File: config.mk
export PLATFORM = asap7
export DESIGN_NAME = keypad_scanner_flat
export DESIGN_NICKNAME = d
export VERILOG_FILES = /design/src/rtl/keypad_scanner_if.sv /design/src/rtl/keypad_scanner.sv /design/src/flat_wrapper.sv
export SDC_FILE = /design/constraint.sdc
export NUM_CORES = 1
export LEC_CHECK = 0
export BUFFER_PORTS_ARGS = -buffer_cell BUFx2_ASAP7_75t_R
export CORE_MARGIN = 2.5
export CORE_UTILIZATION = 45
export CORNER = BC
export DETAILED_ROUTE_END_ITERATION = 16
export GPL_TIMING_DRIVEN = 0
export PLACE_DENSITY = 0.65
export SYNTH_ARGS = -nofsm -noshare
export SYNTH_HDL_FRONTEND = slang
export SYNTH_SLANG_ARGS = --single-unit
export TNS_END_PERCENT = 10
File: constraint.sdc
# times in ps, capacitances in fF
create_clock -name clk -period 260 [get_ports clk]
set_input_delay 13 -clock clk [delete_from_list [all_inputs] [get_ports clk]]
set_output_delay 13 -clock clk [all_outputs]
set_load 2 [all_outputs]
File: src/rtl/keypad_scanner_if.sv
//==============================================================================
// Module      : keypad_scanner_if
// Description : Keypad pins, power enable and accepted-key outputs of the scanner.
// Revision    : 1.0 - initial release
//==============================================================================
`default_nettype none

interface keypad_scanner_if;
    logic       power;
    logic [3:0] row;
    logic [3:0] col;
    logic [3:0] key_code;
    logic       key_valid;
    logic       key_held;

    modport master (
        input  power,
        input  row,
        output col,
        output key_code,
        output key_valid,
        output key_held
    );

    modport slave (
        output power,
        output row,
        input  col,
        input  key_code,
        input  key_valid,
        input  key_held
    );
endinterface

`default_nettype wire

File: src/rtl/keypad_scanner.sv
//==============================================================================
// Module      : keypad_scanner
// Description : 4x4 active-low keypad scanner with frame-based press/release debounce.
// Revision    : 1.0 - initial release
//==============================================================================
`default_nettype none

module keypad_scanner #(
    parameter int SCAN_DIV = 16,
    parameter int DEBOUNCE = 3
) (
    input  wire logic        clk,
    input  wire logic        rst_n,
    keypad_scanner_if.master bus
);
    localparam int               DIV_W    = (SCAN_DIV > 1) ? $clog2(SCAN_DIV) : 1;
    localparam logic [DIV_W-1:0] DIV_LAST = DIV_W'(SCAN_DIV - 1);
    localparam logic [3:0]       DB_LAST  = 4'(DEBOUNCE);

    localparam logic [1:0] S_IDLE     = 2'd0;
    localparam logic [1:0] S_DB_PRESS = 2'd1;
    localparam logic [1:0] S_PRESSED  = 2'd2;
    localparam logic [1:0] S_DB_REL   = 2'd3;

    localparam logic [1:0] F_NONE  = 2'd0;
    localparam logic [1:0] F_KEY   = 2'd1;
    localparam logic [1:0] F_MULTI = 2'd2;

    logic [3:0]       row_meta, row_sync;
    logic [DIV_W-1:0] div;
    logic [1:0]       col_idx;
    logic             acc_hit, acc_multi;
    logic [3:0]       acc_code;
    logic [1:0]       state, state_nxt;
    logic [3:0]       cnt, cnt_nxt, cand, cand_nxt, key_code_q;
    logic             key_valid_q, accept;
    logic [2:0]       low_count;
    logic [1:0]       sample_row;
    logic             sample_one, sample_multi, tc, eval, match;
    logic             frame_hit, frame_multi;
    logic [3:0]       frame_code;
    logic [1:0]       frame_res;

    always_ff @(posedge clk or negedge rst_n) begin
        if (!rst_n) begin
            row_meta <= 4'hF;
            row_sync <= 4'hF;
        end else begin
            row_meta <= bus.row;
            row_sync <= row_meta;
        end
    end

    // Per-column sample decode merged with the running frame accumulator
    always_comb begin
        low_count  = 3'd0;
        sample_row = 2'd0;
        for (int i = 0; i < 4; i++) begin
            if (!row_sync[i]) begin
                low_count  = low_count + 3'd1;
                sample_row = 2'(i);
            end
        end
        sample_one   = (low_count == 3'd1);
        sample_multi = (low_count > 3'd1);
        frame_hit    = acc_hit | sample_one;
        frame_multi  = acc_multi | sample_multi | (acc_hit & sample_one);
        frame_code   = sample_one ? {sample_row, col_idx} : acc_code;
        frame_res    = frame_multi ? F_MULTI : (frame_hit ? F_KEY : F_NONE);
        tc           = (div == DIV_LAST);
        eval         = bus.power & tc & (col_idx == 2'd3);
        match        = (frame_res == F_KEY) && (frame_code == cand);
    end

    always_ff @(posedge clk or negedge rst_n) begin
        if (!rst_n) begin
            div       <= '0;
            col_idx   <= 2'd0;
            acc_hit   <= 1'b0;
            acc_multi <= 1'b0;
            acc_code  <= 4'd0;
        end else if (!bus.power) begin
            div       <= '0;
            col_idx   <= 2'd0;
            acc_hit   <= 1'b0;
            acc_multi <= 1'b0;
            acc_code  <= 4'd0;
        end else if (tc) begin
            div     <= '0;
            col_idx <= col_idx + 2'd1;
            if (col_idx == 2'd3) begin
                acc_hit   <= 1'b0;
                acc_multi <= 1'b0;
                acc_code  <= 4'd0;
            end else begin
                acc_hit   <= frame_hit;
                acc_multi <= frame_multi;
                acc_code  <= frame_code;
            end
        end else begin
            div <= div + 1'b1;
        end
    end

    always_ff @(posedge clk or negedge rst_n) begin
        if (!rst_n) begin
            state       <= S_IDLE;
            cnt         <= 4'd0;
            cand        <= 4'd0;
            key_code_q  <= 4'd0;
            key_valid_q <= 1'b0;
        end else if (!bus.power) begin
            state       <= S_IDLE;
            cnt         <= 4'd0;
            key_valid_q <= 1'b0;
        end else begin
            state       <= state_nxt;
            cnt         <= cnt_nxt;
            cand        <= cand_nxt;
            key_valid_q <= accept;
            if (accept) key_code_q <= cand;
        end
    end

    always_comb begin
        state_nxt = state;
        cnt_nxt   = cnt;
        cand_nxt  = cand;
        accept    = 1'b0;
        if (eval) begin
            case (state)
                S_IDLE: begin
                    if (frame_res == F_KEY) begin
                        state_nxt = S_DB_PRESS;
                        cand_nxt  = frame_code;
                        cnt_nxt   = 4'd1;
                    end
                end
                S_DB_PRESS: begin
                    if (!match) begin
                        state_nxt = S_IDLE;
                        cnt_nxt   = 4'd0;
                    end else if (cnt + 4'd1 == DB_LAST) begin
                        state_nxt = S_PRESSED;
                        cnt_nxt   = 4'd0;
                        accept    = 1'b1;
                    end else begin
                        cnt_nxt = cnt + 4'd1;
                    end
                end
                S_PRESSED: begin
                    if (!match) begin
                        state_nxt = S_DB_REL;
                        cnt_nxt   = 4'd1;
                    end
                end
                S_DB_REL: begin
                    if (match) begin
                        state_nxt = S_PRESSED;
                        cnt_nxt   = 4'd0;
                    end else if (cnt + 4'd1 == DB_LAST) begin
                        state_nxt = S_IDLE;
                        cnt_nxt   = 4'd0;
                    end else begin
                        cnt_nxt = cnt + 4'd1;
                    end
                end
                default: begin
                    state_nxt = S_IDLE;
                    cnt_nxt   = 4'd0;
                end
            endcase
        end
    end

    // Gated by power so the outputs go quiet on the same cycle power drops
    always_comb begin
        bus.col       = bus.power ? ~(4'b0001 << col_idx) : 4'b1111;
        bus.key_code  = key_code_q;
        bus.key_valid = bus.power & key_valid_q;
        bus.key_held  = bus.power & ((state == S_PRESSED) || (state == S_DB_REL));
    end

endmodule

`default_nettype wire

File: src/flat_wrapper.sv
// flat-port wrapper written by rule: the top's interface ports become plain ports
module keypad_scanner_flat 
#(
    parameter int SCAN_DIV = 16,
    parameter int DEBOUNCE = 3
)
  (clk, rst_n, bus_power, bus_row, bus_col, bus_key_code, bus_key_valid, bus_key_held);
  keypad_scanner_if bus_i ();
  input  wire logic clk;
  input  wire logic rst_n;
  input wire logic [$bits(bus_i.power)-1:0] bus_power;
  input wire logic [$bits(bus_i.row)-1:0] bus_row;
  output wire logic [$bits(bus_i.col)-1:0] bus_col;
  output wire logic [$bits(bus_i.key_code)-1:0] bus_key_code;
  output wire logic [$bits(bus_i.key_valid)-1:0] bus_key_valid;
  output wire logic [$bits(bus_i.key_held)-1:0] bus_key_held;
  assign bus_i.power = bus_power;
  assign bus_i.row = bus_row;
  assign bus_col = bus_i.col;
  assign bus_key_code = bus_i.key_code;
  assign bus_key_valid = bus_i.key_valid;
  assign bus_key_held = bus_i.key_held;
  keypad_scanner #(.SCAN_DIV(SCAN_DIV), .DEBOUNCE(DEBOUNCE)) u_core (.clk(clk), .rst_n(rst_n), .bus(bus_i));
endmodule
==> results.yml, run 1 <==
global_routing:
  grt_pass1_wl_um: 826
  overflow: 0
  grt_pass1_vias: 1780
  track_usage: 0.0369
  grt_max_degree: 36
pwr:
  leakage_nw: 18.9
  peakVddDrop_uv: 2010
  p_per_area_mw_per_mm2: 9990
cts:
  clock_sinks: 35
  cts_tree: "built"
  h-tree-depth: 2
  root_buffer: "BUFx2"
  path_clk_slew_ps: 24
  cts_buffer_depth: 2
  clkLatencyLatePin_ps: 38
  numCtsBuffers: 5
drt:
  dr.pass1.iters: 3
  wl_per_cell_um: 1.45
  drt_iter0_markers: 51
  detail-route-antenna-nets: 0
  drc: 0
  wl_um: 496
  via_per_inst: 5.75
  vias: 1971
synthesis:
  synth_top_cell_by_area: "DFFASRHQNx1"
  ys_top_cells_by_area: "DFFASRHQNx1, NAND2x1, OA21x2"
  netlist_area_sq_um: 29.4
  ys_ff_latch: 35
  ys_warn_count: 1
  syn_area_per_cell_sq_um: 0.144
  syn_inst: 204
  synth_cell_type_count: 37
  ys_seq_area_frac: 0.451
  ys.flop_type: "DFFASRHQNx1"
  ys_async_sr_fraction: 1.00
  netlist.area_leader.share: 0.451
final_layout:
  drive_gt1_frac: 0.386
  final_cell_mix: "BUFx2, DFFASRHQNx1, TIEHIx1"
  final_common_cell: "BUFx2"
  final_util: 0.580
  syn_to_final_growth_pct: 24.3
  multiInputGateArea_sq_um: 14.1
  antenna_cells: 0
  seqCellArea_sq_um: 13.3
  nets: 291
  design_area_sq_um: 36.6
  fill_cells: 364
placement:
  io_buffers: 15
  place_area_sq_um: 33.7
  gp_congestion: 0.526
  dp_hpwl_um: 359
setup_path:
  crit_type: "reg2reg"
  r2r-start: "u_core.row_sync[0]$_DFF_PN1_"
  endpoint_kind: "flop"
  crit_end: "u_core.cnt[0]$_DFFE_PN0P_"
  crit_start: "u_core.row_sync[0]$_DFF_PN1_"
  crit_arrival_ps: 296
  worstPathRequired_ps: 286
  r2r_cells: 10
  worstSetupStartpointType: "flop"
  rrSetupSlack_ps: -10
  reg2reg_to: "u_core.cnt[0]$_DFFE_PN0P_"
  crit_fanout: 6
floorplan:
  die_h_um: 13.1
  die_x_um: 13.1
  coreArea_sq_um: 63.0
  io_pins: 17
  dieArea_sq_um: 171
  rows: 29
  initial_core_util: 0.467
timing:
  setup_violations: 9
  worst_slack_ps: -10.3
  fin_skew_ps: 3.33
  worstMarginPinSlew_ps: 122
  slew-limit-headroom: 0.620
  drv_slew: 0
  min_period_ps: 270
  period_share: 1.04
  rsz0062_at_grt: "true"
  clock.fmax_mhz: 3700
  hold_viol: 0
run:
  cap_violations: 0
worst_hold_path:
  worstHoldPathType: "in2async"
run_status:
  violations: "setup timing"
  status: "finished, violations left"
==> registers in the layout (all words and copies together) (netlist names) <==
name                 flops
u_core.acc_multi         1
u_core.key_valid_q       1
u_core.acc_hit           1
u_core.div               4
u_core.state             2
u_core.acc_code          4
u_core.col_idx           2
u_core.bus.key_code      4
u_core.cand              4
u_core.row_meta          4
u_core.cnt               4
u_core.row_sync          4
==> cells in the mapped netlist, drive strengths merged (3+ instances only) <==
| library cell | count |
|---|---|
| AOI21 | 5 |
| OA21 | 14 |
| AO32 | 3 |
| INV | 32 |
| NAND2 | 18 |
| DFFASRHQN | 35 |
| OR3 | 14 |
| XNOR2 | 5 |
| NOR2 | 5 |
| BUF | 8 |
| AND3 | 7 |
| OA211 | 3 |
| AND4 | 3 |
| AND2 | 15 |
| AO21 | 8 |
| OR2 | 6 |
| OAI21 | 4 |
| OAI22 | 4 |
==> worst min path at each step <==
| stage | start | to | slack (ps) |
|---|---|---|---|
| 2_1_floorplan | rst_n | u_core.row_meta[0]$_DFF_PN1_ | -13 |
| 3_3_place_gp | bus_row[0] | u_core.row_meta[0]$_DFF_PN1_ | 14 |
| 3_5_place_dp | bus_row[0] | u_core.row_meta[0]$_DFF_PN1_ | 14 |
| 4_1_cts | bus_power | u_core.state[0]$_DFFE_PN0P_ | 5 |
| 5_1_grt | bus_power | u_core.state[0]$_DFFE_PN0P_ | 5 |
| 6_report | rst_n | u_core.cnt[1]$_DFFE_PN0P_ | 5 |
==> power breakdown <==
group          switching, mW  internal, mW  total [mW]
Combinational         0.0436        0.0390      0.0827
Clock                 0.0653        0.0652       0.130
Sequential           0.00716         0.145       0.152
Total                  0.116         0.249       0.365
==> routing by layer <==
layer	up-vias	wire length, um	track usage
M1	798	-	-
M2	1088	198	0.0817
M3	73	233	0.0694
M4	12	52	0.0177
M5	0	13	0.0113
M6	0	0	0
M7	-	0	0
==> final cells by class <==
type | count | share of cell area
well taps | 58 | 0.0463
clock buffers | 8 | 0.0215
inverters | 32 | 0.0383
multi-input cells | 129 | 0.387
repair buffers | 38 | 0.0813
flip-flops and latches | 35 | 0.363
tie cells | 35 | 0.0419
plain buffers | 8 | 0.0211
==> logic make-up (layout without fill, tap and decap cells) <==
logic type / count (synthesis) / in the layout / synth area share
AND/OR/NAND/NOR: 72 / 73 / 0.232
AO/OA/AOI/OAI: 49 / 49 / 0.204
buffers and inverters: 40 / 86 / 0.0728
flip-flops: 35 / 35 / 0.451
XOR/XNOR: 7 / 7 / 0.0391
other: 1 / 35 / 0.00149
==> metrics by stage <==
stage	setup TNS [ps]	total power, mW	instances	hold slack, ps	worst slack, ps
2_1_floorplan	-43.9	0.219	238	-12.8	-11.3
3_3_place_gp	-138	0.231	311	14.1	-21.9
3_5_place_dp	-150	0.231	311	14.2	-22.9
4_1_cts	-85.7	0.367	342	5.00	-12.7
5_1_grt	-134	0.379	343	5.12	-16.5
6_report	-72.9	0.365	343	5.27	-10.3
==> repair_timing <==
action | 4_1_cts | 5_1_grt
hold endpoints to repair | 31 | 0
pin swaps | 8 | 4
setup buffers | 10 | 0
endpoints found under the setup margin | 10 | 10
gates resized for setup | 1 | 1
gates cloned | 0 | 1
hold buffers | 13 | 0
==> critical path, cell delays in order, from the launching register on <==
cell,delay (ps)
DFFASRHQNx1,45
BUFx6f,16
OR3x2,29
AND2x4,15
OA222x2,25
XNOR2x1,15
OA211x2,33
NAND2x2,13
XNOR2x1,24
AND4x1,25
OA22x2,16
No activity file was read; power rests on OpenSTA's default activity.
==> run 2, diff against run 1 <==
Settings changed: BUFFER_PORTS_ARGS -buffer_cell BUFx2_ASAP7_75t_R to -buffer_cell BUFx4_ASAP7_75t_R.
==> results.yml, run 2 (synthesis results as in run 1) <==
setup_path:
  worstSetupStartpointType: "flop"
  crit_type: "reg2reg"
  r2r_cells: 10
  worstPathRequired_ps: 284
  crit_arrival_ps: 294
  reg2reg_to: "u_core.cnt[2]$_DFFE_PN0P_"
  crit_fanout: 6
  endpoint_kind: "flop"
  rrSetupSlack_ps: -10
  r2r-start: "u_core.row_sync[0]$_DFF_PN1_"
drt:
  drc: 0
  dr.pass1.iters: 3
  wl_per_cell_um: 1.44
  drt_iter0_markers: 42
  detail-route-antenna-nets: 0
  m3_length_um: 235
  m2_length_um: 196
  m4WireLength_um: 51
  wl_um: 497
  via_per_inst: 5.82
  vias: 2001
floorplan:
  coreArea_sq_um: 63.0
  initial_core_util: 0.467
  rows: 29
  io_pins: 17
  die_h_um: 13.1
  die_x_um: 13.1
  dieArea_sq_um: 171
pwr:
  comb_power_share: 0.229
  clkPwrFrac: 0.355
  swShare: 0.317
  seq_power_share: 0.416
  p_per_area_mw_per_mm2: 9890
  leakage_nw: 19.6
  p_int_uw: 250
  peakVddDrop_uv: 2230
  p_switching_uw: 116
placement:
  io_buffers: 15
  dp_hpwl_um: 362
  gp_congestion: 0.523
cts:
  clock_sinks: 35
  cts_tree: "built"
  h-tree-depth: 2
  numCtsBuffers: 5
  root_buffer: "BUFx2"
  path_clk_slew_ps: 25
  cts_buffer_depth: 2
  clkLatencyLatePin_ps: 38
run_status:
  violations: "setup timing"
  status: "finished, violations left"
worst_hold_path:
  hp-start: "bus_power"
  holdPathStages: 3
  worstHoldPathType: "in2reg"
  min_to: "u_core.state[0]$_DFFE_PN0P_"
global_routing:
  overflow: 0
  grt_pass1_vias: 1859
  grt_max_degree: 28
  track_usage: 0.0383
  grt_pass1_wl_um: 862
timing:
  setup_violations: 9
  clock.fmax_mhz: 3700
  fin_skew_ps: 3.87
  rsz0062_at_grt: "true"
  slew-limit-headroom: 0.737
  worst_slack_ps: -9.92
  period_share: 1.04
  min_period_ps: 270
  worstMarginPinSlew_ps: 84.1
  setup_tns_ps: -61.2
  drv_slew: 0
  hold_viol: 0
final_layout:
  final_util: 0.588
  fill_cells: 381
  syn_to_final_growth_pct: 25.9
  antenna_cells: 0
  nets: 292
  final_cell_mix: "DFFASRHQNx1, TIEHIx1, INVx1"
  drive_gt1_frac: 0.388
run:
  cap_violations: 0
[run 2: cell count changes in the layout (fill, tap and decap cells not counted)]
cell and change:
BUFx2 -12, BUFx4 +15, BUFx3 -2
[run 2: power groups by stage]
| stage | logic, mW | clock network [mW] | registers (mW) |
|---|---|---|---|
| floorplan | 0.0633 | 0 | 0.156 |
| detailed placement | 0.0753 | 0 | 0.157 |
| finish | 0.0841 | 0.130 | 0.152 |
| global placement | 0.0749 | 0 | 0.157 |
| global route | 0.0883 | 0.140 | 0.153 |
| CTS | 0.0827 | 0.133 | 0.152 |
[run 2: worst max-delay path by stage]
| stage | to | depth (start not counted) | start |
|---|---|---|---|
| 2_1_floorplan | u_core.cnt[0]$_DFFE_PN0P_ | 9 | u_core.row_sync[2]$_DFF_PN1_ |
| 6_report | u_core.cnt[2]$_DFFE_PN0P_ | 10 | u_core.row_sync[0]$_DFF_PN1_ |
| 5_1_grt | u_core.cnt[2]$_DFFE_PN0P_ | 11 | u_core.row_sync[0]$_DFF_PN1_ |
| 3_3_place_gp | u_core.cnt[0]$_DFFE_PN0P_ | 9 | u_core.row_sync[2]$_DFF_PN1_ |
| 3_5_place_dp | u_core.cnt[2]$_DFFE_PN0P_ | 9 | u_core.row_sync[2]$_DFF_PN1_ |
| 4_1_cts | u_core.cnt[2]$_DFFE_PN0P_ | 10 | u_core.row_sync[0]$_DFF_PN1_ |
[run 2: through the flow]
| stage | power [mW] | std cells | hold WS, ps | area [sq um] | worst slack, ps |
|---|---|---|---|---|---|
| after CTS | 0.368 | 340 | 0.00724 | 36.7 | -10.1 |
| final | 0.366 | 344 | 5.24 | 37.0 | -9.92 |
| after global routing | 0.382 | 344 | 3.33 | 37.0 | -16.7 |
| after floorplan | 0.219 | 238 | -12.8 | 30.9 | -11.3 |
| after detailed placement | 0.232 | 311 | 19.3 | 34.1 | -22.5 |
| after global placement | 0.232 | 311 | 19.3 | 34.1 | -21.8 |
[run 2: critical path, stage by stage, from the launching register on]
cell and delay [ps]:
DFFASRHQNx1 45, BUFx6f 17, OR3x2 29, AND2x4 15, OA222x2 25, XNOR2x1 16, OA211x2 33, NAND2x2 13
XNOR2x1 23, AND2x2 20, AO32x2 20
[run 2: routing by layer]
layer,vias up,share of wire,GRT usage
M4,12,0.10,0.0201
M7,-,0,0
M5,2,0.028,0.0108
M3,58,0.47,0.0728
M1,801,-,-
M2,1128,0.39,0.0832
M6,0,0,0
[run 2: cell type report]
class	instances	area, sq um	share of cell area
multi-input combinational	129	14.1	0.382
tap	58	1.69	0.0457
sequential	35	13.3	0.358
buffer	8	0.773	0.0209
timing repair buffer	39	3.46	0.0933
clock buffer	8	0.787	0.0213
inverter	32	1.40	0.0378
tie	35	1.53	0.0413
[run 2: what timing repair did]
item | 4_1_cts | 5_1_grt
gates cloned | 0 | 1
setup buffers | 8 | 0
hold endpoints to repair | 39 | 3
resized for setup | 1 | 1
hold buffers | 13 | 3
pin swaps | 6 | 4
setup endpoints to repair | 9 | 10
